<file path="config.mk">
export PLATFORM = asap7
export DESIGN_NAME = fifo_uart_tx_drain_flat
export DESIGN_NICKNAME = d
export VERILOG_FILES = /design/src/rtl/fifo_uart_tx_drain_if.sv /design/src/rtl/fifo_uart_tx_drain.sv /design/src/flat_wrapper.sv
export SDC_FILE = /design/constraint.sdc
export NUM_CORES = 1
export LEC_CHECK = 0
export BUFFER_PORTS_ARGS = -buffer_cell BUFx2_ASAP7_75t_R
export CORE_AREA = 2 2 8.3 11.6
export CORNER = TC
export DETAILED_ROUTE_END_ITERATION = 8
export DIE_AREA = 0 0 10.3 13.6
export PLACE_DENSITY = 0.77
export SLEW_MARGIN = 10
export SYNTH_ARGS = -nofsm -noshare
export SYNTH_HDL_FRONTEND = slang
export SYNTH_SLANG_ARGS = --single-unit
</file>
<file path="constraint.sdc">
# times in ps, capacitances in fF
create_clock -name clk_i -period 330 [get_ports clk_i]
set_clock_uncertainty 20 [all_clocks]
set_input_delay 49.5 -clock clk_i [delete_from_list [all_inputs] [get_ports clk_i]]
set_output_delay 49.5 -clock clk_i [all_outputs]
set_load 1 [all_outputs]
</file>
<file path="src/rtl/fifo_uart_tx_drain_if.sv">
`default_nettype none
// ============================================================================
// Module  : fifo_uart_tx_drain_if
// Brief   : FIFO-side handshake and UART-side outputs of the FIFO-to-UART drain.
// Revision: 1.0 - initial release
// ============================================================================
interface fifo_uart_tx_drain_if #(
  parameter int CNT_W = 16
);
  logic             en;
  logic             fifo_empty;
  logic [7:0]       fifo_data;
  logic             fifo_pop;
  logic             tx;
  logic             busy;
  logic             tx_done;
  logic [CNT_W-1:0] sent_count;

  // master: the drain itself; slave: the FIFO / pin / control side
  modport master (
    input  en, fifo_empty, fifo_data,
    output fifo_pop, tx, busy, tx_done, sent_count
  );

  modport slave (
    output en, fifo_empty, fifo_data,
    input  fifo_pop, tx, busy, tx_done, sent_count
  );
endinterface
`default_nettype wire

</file>
<file path="src/rtl/fifo_uart_tx_drain.sv">
`default_nettype none
// ============================================================================
// Module  : fifo_uart_tx_drain
// Brief   : Pops bytes from a FIFO and serialises them as 8-bit UART frames.
// Revision: 1.0 - initial release
// ============================================================================
module fifo_uart_tx_drain #(
  parameter int CLKS_PER_BIT = 16,
  parameter bit PARITY_EN    = 1'b0,
  parameter int CNT_W        = 16
) (
  input  logic                 clk_i,
  input  logic                 rst_ni,
  fifo_uart_tx_drain_if.master bus
);

  localparam int                BAUD_W    = (CLKS_PER_BIT > 2) ? $clog2(CLKS_PER_BIT) : 1;
  localparam logic [BAUD_W-1:0] BAUD_LAST = BAUD_W'(CLKS_PER_BIT - 1);

  typedef enum logic [2:0] {
    S_IDLE   = 3'd0,
    S_POP    = 3'd1,
    S_LOAD   = 3'd2,
    S_START  = 3'd3,
    S_DATA   = 3'd4,
    S_PARITY = 3'd5,
    S_STOP   = 3'd6
  } state_e;

  state_e            state_q, state_d;
  logic [BAUD_W-1:0] baud_q, baud_d;
  logic [2:0]        bit_q, bit_d;
  logic [7:0]        shift_q, shift_d;
  logic              par_q, par_d;
  logic              tx_q, tx_d;
  logic              pop_q, pop_d;
  logic              busy_q, busy_d;
  logic              done_q, done_d;
  logic [CNT_W-1:0]  cnt_q, cnt_d;
  logic              bit_end;
  logic              start_next;

  always_comb begin
    state_d    = state_q;
    bit_d      = bit_q;
    shift_d    = shift_q;
    par_d      = par_q;
    cnt_d      = cnt_q;
    bit_end    = (baud_q == BAUD_LAST);
    start_next = bus.en && !bus.fifo_empty;

    unique case (state_q)
      S_IDLE:   if (start_next) state_d = S_POP;
      S_POP:    state_d = S_LOAD;
      S_LOAD: begin
        shift_d = bus.fifo_data;
        par_d   = ^bus.fifo_data;
        state_d = S_START;
      end
      S_START: begin
        if (bit_end) begin
          state_d = S_DATA;
          bit_d   = 3'd0;
        end
      end
      S_DATA: begin
        if (bit_end) begin
          if (bit_q == 3'd7) begin
            state_d = PARITY_EN ? S_PARITY : S_STOP;
          end else begin
            bit_d   = bit_q + 3'd1;
            shift_d = {1'b0, shift_q[7:1]};
          end
        end
      end
      S_PARITY: if (bit_end) state_d = S_STOP;
      S_STOP:   if (bit_end) state_d = start_next ? S_POP : S_IDLE;
      default:  state_d = S_IDLE;
    endcase

    // Baud counter restarts on every state change and idles at zero.
    if ((state_d != state_q) || bit_end || (state_q == S_IDLE)) begin
      baud_d = '0;
    end else begin
      baud_d = baud_q + BAUD_W'(1);
    end

    // Outputs are decoded from the next state so they can be registered.
    pop_d  = (state_d == S_POP);
    busy_d = (state_d != S_IDLE);
    done_d = (state_d == S_STOP) && (baud_d == BAUD_LAST);
    if (done_d) cnt_d = cnt_q + CNT_W'(1);

    case (state_d)
      S_START:  tx_d = 1'b0;
      S_DATA:   tx_d = shift_d[0];
      S_PARITY: tx_d = par_d;
      default:  tx_d = 1'b1;
    endcase
  end

  always_ff @(posedge clk_i or negedge rst_ni) begin
    if (!rst_ni) begin
      state_q <= S_IDLE;
      baud_q  <= '0;
      bit_q   <= 3'd0;
      shift_q <= 8'h00;
      par_q   <= 1'b0;
      tx_q    <= 1'b1;
      pop_q   <= 1'b0;
      busy_q  <= 1'b0;
      done_q  <= 1'b0;
      cnt_q   <= '0;
    end else begin
      state_q <= state_d;
      baud_q  <= baud_d;
      bit_q   <= bit_d;
      shift_q <= shift_d;
      par_q   <= par_d;
      tx_q    <= tx_d;
      pop_q   <= pop_d;
      busy_q  <= busy_d;
      done_q  <= done_d;
      cnt_q   <= cnt_d;
    end
  end

  assign bus.tx         = tx_q;
  assign bus.fifo_pop   = pop_q;
  assign bus.busy       = busy_q;
  assign bus.tx_done    = done_q;
  assign bus.sent_count = cnt_q;

endmodule
`default_nettype wire

</file>
<file path="src/flat_wrapper.sv">
// flat-port wrapper written by rule: the top's interface ports become plain ports
module fifo_uart_tx_drain_flat 
#(
  parameter int CLKS_PER_BIT = 16,
  parameter bit PARITY_EN    = 1'b0,
  parameter int CNT_W        = 16
)
  (clk_i, rst_ni, bus_en, bus_fifo_empty, bus_fifo_data, bus_fifo_pop, bus_tx, bus_busy, bus_tx_done, bus_sent_count);
  fifo_uart_tx_drain_if #(.CNT_W(CNT_W)) bus_i ();
  input  logic clk_i;
  input  logic rst_ni;
  input wire logic [$bits(bus_i.en)-1:0] bus_en;
  input wire logic [$bits(bus_i.fifo_empty)-1:0] bus_fifo_empty;
  input wire logic [$bits(bus_i.fifo_data)-1:0] bus_fifo_data;
  output wire logic [$bits(bus_i.fifo_pop)-1:0] bus_fifo_pop;
  output wire logic [$bits(bus_i.tx)-1:0] bus_tx;
  output wire logic [$bits(bus_i.busy)-1:0] bus_busy;
  output wire logic [$bits(bus_i.tx_done)-1:0] bus_tx_done;
  output wire logic [$bits(bus_i.sent_count)-1:0] bus_sent_count;
  assign bus_i.en = bus_en;
  assign bus_i.fifo_empty = bus_fifo_empty;
  assign bus_i.fifo_data = bus_fifo_data;
  assign bus_fifo_pop = bus_i.fifo_pop;
  assign bus_tx = bus_i.tx;
  assign bus_busy = bus_i.busy;
  assign bus_tx_done = bus_i.tx_done;
  assign bus_sent_count = bus_i.sent_count;
  fifo_uart_tx_drain #(.CLKS_PER_BIT(CLKS_PER_BIT), .PARITY_EN(PARITY_EN), .CNT_W(CNT_W)) u_core (.clk_i(clk_i), .rst_ni(rst_ni), .bus(bus_i));
endmodule
</file>
==> results of run 1 <==
==> worst max-delay path: cells and delay by family (launching register included) <==
family / cells / cell delay (ps)
xor+xnor: 1 / 30
flops: 1 / 71
simple gates: 4 / 181
==> per-layer routing <==
layer  global-route usage, %  share of wire, %
M7                         0                 0
M6                         0                 0
M5                      2.49               6.6
M4                      1.30               4.4
M3                      10.1                53
M2                      8.78                35
==> through the flow <==
step | area (µm²) | worst slack (ps) | power, W | utilization (%)
after floorplan | 31.1 | 8.36 | 0.000115 | -
after global placement | 35.9 | 20.1 | 0.000122 | 63.0
after detailed placement | 35.9 | 18.3 | 0.000122 | 63.0
after CTS | 37.1 | 11.4 | 0.000199 | 65.1
after global routing | 37.2 | 3.65 | 0.000205 | 65.3
final | 37.2 | 11.3 | 0.000197 | 65.3
==> power groups by stage <==
stage               clock network, W  registers [W]  logic [W]
finish                     0.0000763      0.0000966  0.0000237
global route               0.0000830      0.0000967  0.0000250
CTS                        0.0000785      0.0000966  0.0000235
detailed placement                 0      0.0000998  0.0000220
global placement                   0      0.0000998  0.0000218
floorplan                          0      0.0000997  0.0000153
==> state kept, by name (all words and copies together) (netlist names) <==
signal	flops
u_core.bus.busy	1
u_core.bit_q	3
u_core.par_q	1
u_core.state_q	3
u_core.bus.fifo_pop	1
u_core.baud_q	4
u_core.shift_q	8
u_core.bus.tx_done	1
u_core.bus.sent_count	16
u_core.bus.tx	1
==> synth_stat cells <==
| library cell | count |
|---|---|
| AND2x2 | 9 |
| AND3x1 | 12 |
| AND4x1 | 2 |
| AO21x1 | 5 |
| AO221x1 | 8 |
| AO32x1 | 1 |
| AOI211x1 | 1 |
| AOI21x1 | 3 |
| BUFx2 | 3 |
| BUFx3 | 3 |
| DFFASRHQNx1 | 39 |
| INVx1 | 39 |
| NAND2x1 | 3 |
| NOR2x1 | 5 |
| NOR3x1 | 2 |
| OA211x2 | 1 |
| OA21x2 | 2 |
| OAI21x1 | 4 |
| OR2x2 | 5 |
| OR3x1 | 13 |
| OR4x1 | 4 |
| OR4x2 | 1 |
| OR5x1 | 6 |
| TIEHIx1 | 1 |
| XNOR2x2 | 20 |
| XOR2x2 | 2 |
==> area by class of cell <==
cell class,count,area (µm²),area share (%)
Tie cell,39,1.71,4.58
Timing Repair Buffer,51,3.89,10.5
Clock buffer,8,0.714,1.92
Multi-Input combinational cell,109,12.4,33.4
Sequential cell,39,14.8,39.7
Inverter,39,1.71,4.58
Tap cell,68,1.98,5.33
==> what timing repair did <==
item,CTS,global route
hold buffers,7,1
resized for setup,0,0
hold endpoints to repair,7,1
==> layout by cell type (no fill, tap or decap), types with 3 or more instances in the layout <==
cell type,n
BUFx3,12
AOI21x1,3
INVx1,39
AND3x1,12
BUFx2,46
OR2x2,5
OR5x1,6
AO221x1,8
XNOR2x2,20
OR3x1,13
OR4x1,4
OAI21x1,4
NAND2x1,3
DFFASRHQNx1,39
AO21x1,5
NOR2x1,5
AND2x2,9
TIEHIx1,39
==> kinds of logic after synthesis <==
logic type,after synthesis
buffers and inverters,45
DFF,39
xor gates and xnor gates,22
and+or+nand+nor,62
other,1
AOI/OAI and AO/OA,25
==> how the worst max path moves through the flow <==
stage / cells past startpoint / to
finish: 5 / u_core.bus.sent_count[11]$_DFFE_PN0P_
global route: 5 / u_core.bus.sent_count[11]$_DFFE_PN0P_
CTS: 5 / u_core.bus.sent_count[11]$_DFFE_PN0P_
detailed placement: 5 / u_core.bit_q[2]$_DFFE_PN0P_
global placement: 6 / u_core.bus.tx$_DFF_PN1_
floorplan: 5 / u_core.shift_q[1]$_DFFE_PN0P_
==> metrics.md, run 1 <==
| Metric | Value |
|---|---|
| Status | completed |
| Largest family of logic cells by synthesized area | simple AND/OR/NAND/NOR gates |
| Final net count | 296 |
| Xor and xnor area share after synthesis | 12.0% |
| Input/output buffers | 31 |
| CTS Root Cell | BUFx2 |
| Die height | 13.6 µm |
| Dpl cells | 337 |
| Worst Path Arrival | 335 ps |
| DRT antenna net count | 0 |
| Max_cap viols | 0 |
| Overall Global Routing Usage | 4.66% |
| Crit-path max FO | 5 |
| CP Class | flip-flop to flip-flop |
| Critical Path Max Stage Delay | 71 ps |
| Peak supply drop | 1570 µV |
| Simple-gate share of the synthesized area | 19.9% |
| Power Dens Cells | 5290 mW/mm² |
| Critical Path RT | 346 ps |
| DR vias/cell | 5.53 |
| Total grt overflow | 0 |
| Post-Route Setup TNS | 0 ps |
| Cell Area, Synth | 29.4 µm² |
| Ant diodes | 0 |
| Post-synthesis adder-cell area fraction | 0% |
| Synth-to-layout area growth | 26.4% |
| M3 wire length | 275 µm |
| Number of global-route vias before repair | 1911 |
| Post-layout min period | 319 ps |
| Leakage Power | 29.3 nW |
| Inserted Clock Buffers | 5 |
| Post-route insts no fill | 353 |
| Yosys cell types | 26 |
| #FFs+latches synth | 39 |
| Crit end category | flip-flop |
| Sequential share of the synthesized area | 50.2% |
| Hpwl dp | 413 µm |
| DR vias | 1952 |
| Fin. max-slew vios | 0 |
| Clock slew at reported path FFs | 34 ps |
| Yosys top cell by area | DFFASRHQNx1 |
| Core Area | 57.0 µm² |
| Fmax | 3.14 GHz |
| Routed len/inst | 1.46 µm |
| First-pass GRT wire length | 872 µm |
| P_int | 0.000141 W |
| Final Hold Slack | 12.2 ps |
| Critical-path cell list | OR3x1 > OR5x1 > OR2x2 > OR5x1 > XNOR2x2 |
| Sequential Power Share | 49.1% |
| Worst-Skew Late Latency | 52 ps |
| Syn Inst Count | 194 |
| Reg2reg start | u_core.bus.sent_count[1]$_DFFE_PN0P_ |
| FILL cells | 313 |
| Clock buffer depth | 2 |
| RSZ-0062 raised after global routing | false |
| Worst Tran Pin Value | 182 ps |
| Crit path from | u_core.bus.sent_count[1]$_DFFE_PN0P_ |
| Yosys warns | 1 |
| Post-CTS setup buffers | 0 |
| Compound-Gate Fraction of Synth Area | 10.3% |
| Sw frac | 28.2% |
| CTS tree | built |
| Cells on worst reg2reg path | 5 |
| # DRC | 0 |
| Post-route clock period utilization | 96.6% |
| CP Launch Type | flip-flop |
| Die area | 140 µm² |
| Drt pass-1 iters | 3 |
| M2 wire length | 183 µm |
| Register-to-register setup slack | 11 ps |
| Initial DRC count | 51 |
| Final setup viols | 0 |
| Worst hold path class | input pin to async pin |
| H-tree lvl count | 2 |
| Post-Route WL | 517 µm |
| Synth top area cells | DFFASRHQNx1 (50%), XNOR2x2 (11%), INVx1 (5.8%), AO221x1 (4.0%), OR3x1 (3.9%) |
| Share of layout cells above drive strength 1 | 34.7% |
| Clk sinks | 39 |
| Largest net degree at the start of global routing | 40 |
| Mapped Avg Cell Area | 0.152 µm² |
| Switching power total | 0.0000555 W |
| Yosys top cell area share | 50.2% |
| Logic pwr share | 12.1% |
| WL M4 | 23 µm |
| Row count | 34 |
| RD Place Congestion | 0.516 |
| Top cell by count, worst path | OR5x1 |
| Reg2reg end | u_core.bus.sent_count[11]$_DFFE_PN0P_ |
| Clk pwr share | 38.8% |
| DIE WIDTH | 10.3 µm |
| Slew headroom | 43.1% |
| Max stage delay cell, worst path | DFFASRHQNx1 |
| Final Hold Viols | 0 |
| Top-level I/O count | 32 |
| Starting Density | 51.6% |
(Power assumes the default switching activity.)
==> inputs of run 2 (changes only) <==
--- a/config.mk
+++ b/config.mk
@@ -6,10 +6,10 @@
 export NUM_CORES = 1
 export LEC_CHECK = 0
 export BUFFER_PORTS_ARGS = -buffer_cell BUFx2_ASAP7_75t_R
-export CORE_AREA = 2 2 8.3 11.6
+export CORE_AREA = 3 3 9.3 12.6
 export CORNER = TC
 export DETAILED_ROUTE_END_ITERATION = 8
-export DIE_AREA = 0 0 10.3 13.6
+export DIE_AREA = 0 0 12.3 15.6
 export PLACE_DENSITY = 0.77
 export SLEW_MARGIN = 10
 export SYNTH_ARGS = -nofsm -noshare
==> run 2 against run 1 <==
Compared with the run above: fmax down 0.30%; routed wire length up 4.6%; highest routed layer unchanged; critical path depth unchanged; the flow now finishes with violations (negative hold slack); first-iteration DRC count up 7.8%; worst setup slack worse by 0.95 ps; sequential power about the same; sequential cell count unchanged; count of clock-buffer cells in the layout down 2; largest cell class unchanged; via count up 1.6%; final area up 0.31%.
==> metrics.md, run 2 (same netlist as run 1, synthesis figures left out) <==
| Metric | Value |
|---|---|
| Core Area | 57.5 µm² (+0.87%) |
| Critical Path RT | 346 ps (about the same) |
| Initial DRC count | 55 (+7.8%) |
| Crit-path max FO | 7 (+2) |
| Largest net degree at the start of global routing | 26 (-35%) |
| Worst hold path class | input pin to async pin |
| Worst Path Arrival | 336 ps (about the same) |
| Die height | 15.6 µm (+15%) |
| DIE WIDTH | 12.3 µm (+19%) |
| RSZ-0062 raised after global routing | false |
| Logic pwr share | 12.0% (about the same) |
| Final setup viols | 0 (unchanged) |
| Leakage Power | 29.5 nW (+0.55%) |
| Power Dens Cells | 5360 mW/mm² (+1.3%) |
| Max_cap viols | 0 (unchanged) |
| Number of global-route vias before repair | 1904 (-0.37%) |
| Crit end category | flip-flop |
| Post-route clock period utilization | 96.9% (+0.29 points) |
| DR vias/cell | 5.60 (+1.4%) |
| WL M4 | 39 µm (+70%) |
| DRT antenna net count | 0 (unchanged) |
| P_int | 0.000139 W (-1.8%) |
| Commonest cells after routing, fill and taps aside | BUFx2 (44), INVx1 (39), DFFASRHQNx1 (39), TIEHIx1 (39), XNOR2x2 (20) |
| M2 wire length | 190 µm (+3.8%) |
| Final Hold Slack | -0.925 ps (-13.1 ps) |
| M3 wire length | 278 µm (+1.1%) |
| Row count | 34 (unchanged) |
| Most common cell after layout, fill and taps aside | BUFx2 |
| Top-level I/O count | 32 (unchanged) |
| FILL cells | 306 (-2.2%) |
| Die area | 192 µm² (+37%) |
| Clock buffer depth | 2 (unchanged) |
| Status | finished with violations |
| Input/output buffers | 31 (unchanged) |
| Clk sinks | 39 (unchanged) |
| Post-layout min period | 320 ps (+0.946 ps) |
| CTS Root Cell | BUFx2 |
| Post-Route WL | 541 µm (+4.6%) |
| Drt pass-1 iters | 4 (+1) |
| Post-Route Setup TNS | 0 ps (unchanged) |
| DR vias | 1984 (+1.6%) |
| Failing checks | negative hold slack |
| Sw frac | 30.7% (+2.5 points) |
| CTS tree | built |
| Final net count | 297 (+0.34%) |
| Final Hold Viols | 3 (+3) |
| CP Launch Type | flip-flop |
| H-tree lvl count | 2 (unchanged) |
| RD Place Congestion | 0.481 (-6.8%) |
| Ant diodes | 0 (unchanged) |
| Routed len/inst | 1.53 µm (+4.3%) |
| Slew headroom | 65.8% (+23 points) |
| Finished Cell Area | 37.3 µm² (+0.31%) |
| Sequential Power Share | 48.3% (-0.8 points) |
| First-pass GRT wire length | 888 µm (+1.8%) |
| Fmax | 3.13 GHz (-0.30%) |
| Switching power total | 0.0000613 W (+11%) |
| Fin. max-slew vios | 0 (unchanged) |
| Clk pwr share | 39.8% (+1.0 points) |
| Starting Density | 51.2% (-0.45 points) |
| Clock slew at reported path FFs | 37 ps (+2 ps) |
| Max FFs per register | 16 (unchanged) |
| Total grt overflow | 0 (unchanged) |
| Inserted Clock Buffers | 5 (unchanged) |
| Placed cell area | 35.9 µm² (unchanged) |
| CP Class | flip-flop to flip-flop |
| Hpwl dp | 443 µm (+7.3%) |
| Overall Global Routing Usage | 3.50% (-1.2 points) |
| Worst Tran Pin Value | 109 ps (-72.5 ps) |
| Peak supply drop | 1630 µV (+3.3%) |
| Synth-to-layout area growth | 26.8% |
| Post-CTS Resized | 0 (unchanged) |
| # DRC | 0 (unchanged) |
| Share of layout cells above drive strength 1 | 35.0% (+0.23 points) |
| Worst-Skew Late Latency | 54 ps (+2 ps) |
==> run 2: cell types whose count changed in the layout (fill, tap and decap cells not counted) <==
cell	delta
BUFx3	+1
INVx5	+1
INVx3	+1
BUFx2	-2
==> run 2: cell type report <==
cell class              instances  area [µm²]  area share (%)
repair buffers                 52        3.98            10.7
flip-flops and latches         39        14.8            39.6
well taps                      68        1.98            5.31
multi-input cells             109        12.4            33.3
clock buffers                   6       0.569            1.52
clock inverters                 2       0.175           0.469
tie cells                      39        1.71            4.57
inverters                      39        1.71            4.57
==> run 2: power by group through the flow <==
| stage | Clock, W | Combinational [W] | Sequential (W) |
|---|---|---|---|
| 2_1_floorplan | 0 | 0.0000153 | 0.0000997 |
| 3_3_place_gp | 0 | 0.0000222 | 0.0000998 |
| 3_5_place_dp | 0 | 0.0000222 | 0.0000998 |
| 4_1_cts | 0.0000807 | 0.0000239 | 0.0000965 |
| 5_1_grt | 0.0000845 | 0.0000252 | 0.0000966 |
| 6_report | 0.0000795 | 0.0000239 | 0.0000965 |
==> run 2: final timing paths <==
check,start,end,slack (ps),cells past startpoint
worst max-delay path,u_core.baud_q[1]$_DFF_PN0_,u_core.bit_q[2]$_DFFE_PN0P_,10,5
worst min-delay path,rst_ni,u_core.shift_q[3]$_DFFE_PN0P_,-0.9,2
worst max register to register,u_core.baud_q[1]$_DFF_PN0_,u_core.bit_q[2]$_DFFE_PN0P_,10,5
worst min register to register,u_core.bit_q[2]$_DFFE_PN0P_,u_core.bit_q[2]$_DFFE_PN0P_,41,1
max in group asynchronous,rst_ni,u_core.bus.sent_count[0]$_DFFE_PN0P_,204,3
min in group clk_i,bus_fifo_data[7],u_core.shift_q[7]$_DFFE_PN0P_,13,3
==> run 2: what timing repair did <==
| item | CTS | global route |
|---|---|---|
| setup endpoints to repair | 0 | 3 |
| hold buffers | 8 | 0 |
| setup buffers | 0 | 1 |
| hold endpoints to repair | 30 | 0 |
==> run 2: through the flow <==
stage                     setup slack (ps)  hold slack [ps]  instances  utilization [%]  power (W)
after detailed placement              10.5             42.9        337             62.4   0.000122
after floorplan                       8.36             2.83        232                -   0.000115
after CTS                             6.88            0.993        353             64.8   0.000201
after global routing                  1.22            0.316        354             64.9   0.000206
after global placement                17.2             40.2        337             62.4   0.000122
final                                 10.3           -0.925        354             64.9   0.000200
==> run 2: routing by layer <==
| metal | part of all wire (%) | vias to the layer above | GRT usage (%) |
|---|---|---|---|
| M4 | 7.2 | 23 | 1.08 |
| M7 | 0 | - | 0 |
| M1 | - | 782 | - |
| M5 | 5.9 | 0 | 1.70 |
| M2 | 35 | 1086 | 6.79 |
| M3 | 51 | 93 | 7.38 |
| M6 | 0 | 0 | 0 |
==> run 2: worst max-delay path, stage by stage (launching register included) <==
cell and delay [ps]:
DFFASRHQNx1 71, OR4x2 61, OR5x1 66, BUFx3 33, OR3x1 35, AOI21x1 14
==> inputs of run 3 (changes only) <==
==> constraint.sdc (replaced) <==
# times in ps, capacitances in fF
create_clock -name clk_i -period 330 [get_ports clk_i]
set_clock_uncertainty 20 [all_clocks]
set_input_delay 16.5 -clock clk_i [delete_from_list [all_inputs] [get_ports clk_i]]
set_output_delay 16.5 -clock clk_i [all_outputs]
set_load 1 [all_outputs]
==> run 3 against run 2 <==
Compared with the run above: global-route usage rose by 0.079 points; the flow now finishes without violations; fmax fell by 0.67%; sequential cell count did not move; hold slack improved by 3.5 ps; clock power rose by 6.0%; count of clock-buffer cells in the layout rose by 1; critical endpoint is now u_core.bus.sent_count[11]$_DFFE_PN0P_; via count rose by 2.4%.
==> metrics.md, run 3 (same netlist as run 1, synthesis figures left out) <==
| Metric | Value |
|---|---|
| Status | completed |
| Final cell utilization of the core | 67.4% (+2.5 points) |
| CP Class | flip-flop to flip-flop |
| Cells on worst reg2reg path | 5 (unchanged) |
| Post-route clock period utilization | 97.5% (+0.66 points) |
| Power Dens Cells | 5370 mW/mm² (+0.22%) |
| Initial DRC count | 42 (-24%) |
| Largest net degree at the start of global routing | 39 (+50%) |
| Row count | 34 (unchanged) |
| DRT antenna net count | 0 (unchanged) |
| Hold_buf cts | 27 (+19) |
| Die height | 15.6 µm (unchanged) |
| Critical-path cell list | OR3x1 > OR5x1 > OR2x2 > OR5x1 > XNOR2x2 |
| Overall Global Routing Usage | 3.58% (+0.079 points) |
| First-pass GRT wire length | 892 µm (+0.45%) |
| FILL cells | 311 (+1.6%) |
| Worst Path Arrival | 340 ps (+4 ps) |
| M2 Usage GRT | 6.96% (+0.17 points) |
| Critical Path RT | 348 ps (+2 ps) |
| Post-Route Setup TNS | 0 ps (unchanged) |
| GRT M3 Usage | 7.22% (-0.15 points) |
| M3 wire length | 276 µm (-0.72%) |
| Leakage Power | 31.1 nW (+5.6%) |
| Synth-to-layout area growth | 31.6% |
| Multi-input gate area | 12.4 µm² (unchanged) |
| Number of global-route vias before repair | 1938 (+1.8%) |
| GRT M4 Usage | 1.41% (+0.33 points) |
| DR vias | 2031 (+2.4%) |
| Hold Crit Endpoint | u_core.bus.busy$_DFF_PN0_ |
| DIE WIDTH | 12.3 µm (unchanged) |
| Routed len/inst | 1.48 µm (-3.4%) |
| RD Place Congestion | 0.488 (+1.5%) |
| Final net count | 315 (+6.1%) |
| RSZ-0062 raised after global routing | false |
| Top-level I/O count | 32 (unchanged) |
| Die area | 192 µm² (unchanged) |
| # DRC | 0 (unchanged) |
| WL M4 | 41 µm (+5.1%) |
| H-tree lvl count | 2 (unchanged) |
| Reg area | 14.8 µm² (unchanged) |
| Post-route insts no fill | 372 (+5.1%) |
| Total grt overflow | 0 (unchanged) |
| Final Hold Viols | 0 (-3) |
| Finished Cell Area | 38.8 µm² (+3.8%) |
| Global routing's busiest layer | M3 |
| Placed cell area | 36.0 µm² (+0.16%) |
| Post-Route WL | 549 µm (+1.5%) |
| Max stage delay cell, worst path | DFFASRHQNx1 |
| Post-layout min period | 322 ps (+2.17 ps) |
| Hpwl dp | 420 µm (-5.3%) |
| Core Area | 57.5 µm² (unchanged) |
| Reg2reg start | u_core.bus.sent_count[1]$_DFFE_PN0P_ |
| Post-CTS Resized | 0 (unchanged) |
| Top cell by count, worst path | OR5x1 |
| Input/output buffers | 31 (unchanged) |
| Clk sinks | 39 (unchanged) |
| Share of layout cells above drive strength 1 | 38.8% (+3.9 points) |
| Fin. max-slew vios | 0 (unchanged) |
| Slew headroom | 49.9% (-16 points) |
| Hold Crit Depth | 5 |
| Clock buffer depth | 2 (unchanged) |
| Commonest cells after routing, fill and taps aside | BUFx2 (63), INVx1 (39), DFFASRHQNx1 (39), TIEHIx1 (39), XNOR2x2 (20) |
| Most common cell after layout, fill and taps aside | BUFx2 |
| Worst Hold Launch | bus_en |
| Inserted Clock Buffers | 5 (unchanged) |
| Max_cap viols | 0 (unchanged) |
| Register-to-register setup slack | 8 ps (-2 ps) |
| Post-CTS setup buffers | 0 (unchanged) |
| Ant diodes | 0 (unchanged) |
| Worst-Skew Late Latency | 53 ps (about the same) |
| Total power | 0.000208 W (+4.1%) |
| CP Launch Type | flip-flop |
| Drt pass-1 iters | 4 (unchanged) |
| Reg2reg end | u_core.bus.sent_count[11]$_DFFE_PN0P_ |
| CTS tree | built |
| Clock slew at reported path FFs | 36 ps (about the same) |
| Crit-path max FO | 5 (-2) |
| Crit end category | flip-flop |
| Peak supply drop | 1810 µV (+11%) |
| DR vias/cell | 5.46 (-2.6%) |
| Crit path from | u_core.bus.sent_count[1]$_DFFE_PN0P_ |
| CTS Root Cell | BUFx2 |
| Worst Tran Pin Value | 160 ps (+50.9 ps) |
| M2 wire length | 194 µm (+2.1%) |
| Critical Path Max Stage Delay | 70 ps (about the same) |
| Starting Density | 51.2% (unchanged) |
| Dpl cells | 337 (unchanged) |
| Final setup viols | 0 (unchanged) |
| Max FFs per register | 16 (unchanged) |
| Worst hold path class | input pin to flip-flop |
| Fmax | 3.11 GHz (-0.67%) |
-- run 3: final cells by class --
cell class	count	area share, %
multi-input combinational	109	32.1
clock buffer	7	1.92
tap	68	5.12
sequential	39	38.1
tie	39	4.40
inverter	39	4.40
clock inverter	1	0.188
timing repair buffer	70	13.8
-- run 3: metal layers --
metal | vias up | share of wire, %
M1 | 818 | -
M6 | 0 | 0
M2 | 1098 | 35
M4 | 23 | 7.5
M5 | 0 | 6.6
M3 | 92 | 50
M7 | - | 0
-- run 3: worst max-delay path, delay by kind of cell (launching register included) --
family | cells | cell delay (ps)
simple gates | 4 | 186
flops | 1 | 70
xor+xnor | 1 | 30
-- run 3: how the worst max path moves through the flow --
stage,slack (ps),end
finish,8,u_core.bus.sent_count[11]$_DFFE_PN0P_
global route,5,u_core.bus.sent_count[11]$_DFFE_PN0P_
CTS,11,u_core.bus.sent_count[11]$_DFFE_PN0P_
detailed placement,18,u_core.bus.sent_count[11]$_DFFE_PN0P_
global placement,21,u_core.bus.sent_count[11]$_DFFE_PN0P_
floorplan,8,u_core.shift_q[1]$_DFFE_PN0P_
-- run 3: metrics by stage --
stage,setup WS [ps],hold slack (ps)
6_report,8.18,2.54
5_1_grt,4.73,0.0482
4_1_cts,11.2,0.304
3_5_place_dp,18.0,28.4
3_3_place_gp,20.8,28.2
2_1_floorplan,8.36,-30.2
-- run 3: where the power goes --
group          switching (W)  internal (W)  total [W]  leakage, nW
sequential        0.00000121     0.0000954  0.0000966         6.36
clock              0.0000449     0.0000394  0.0000843        0.964
combinational      0.0000128     0.0000143  0.0000271         23.8
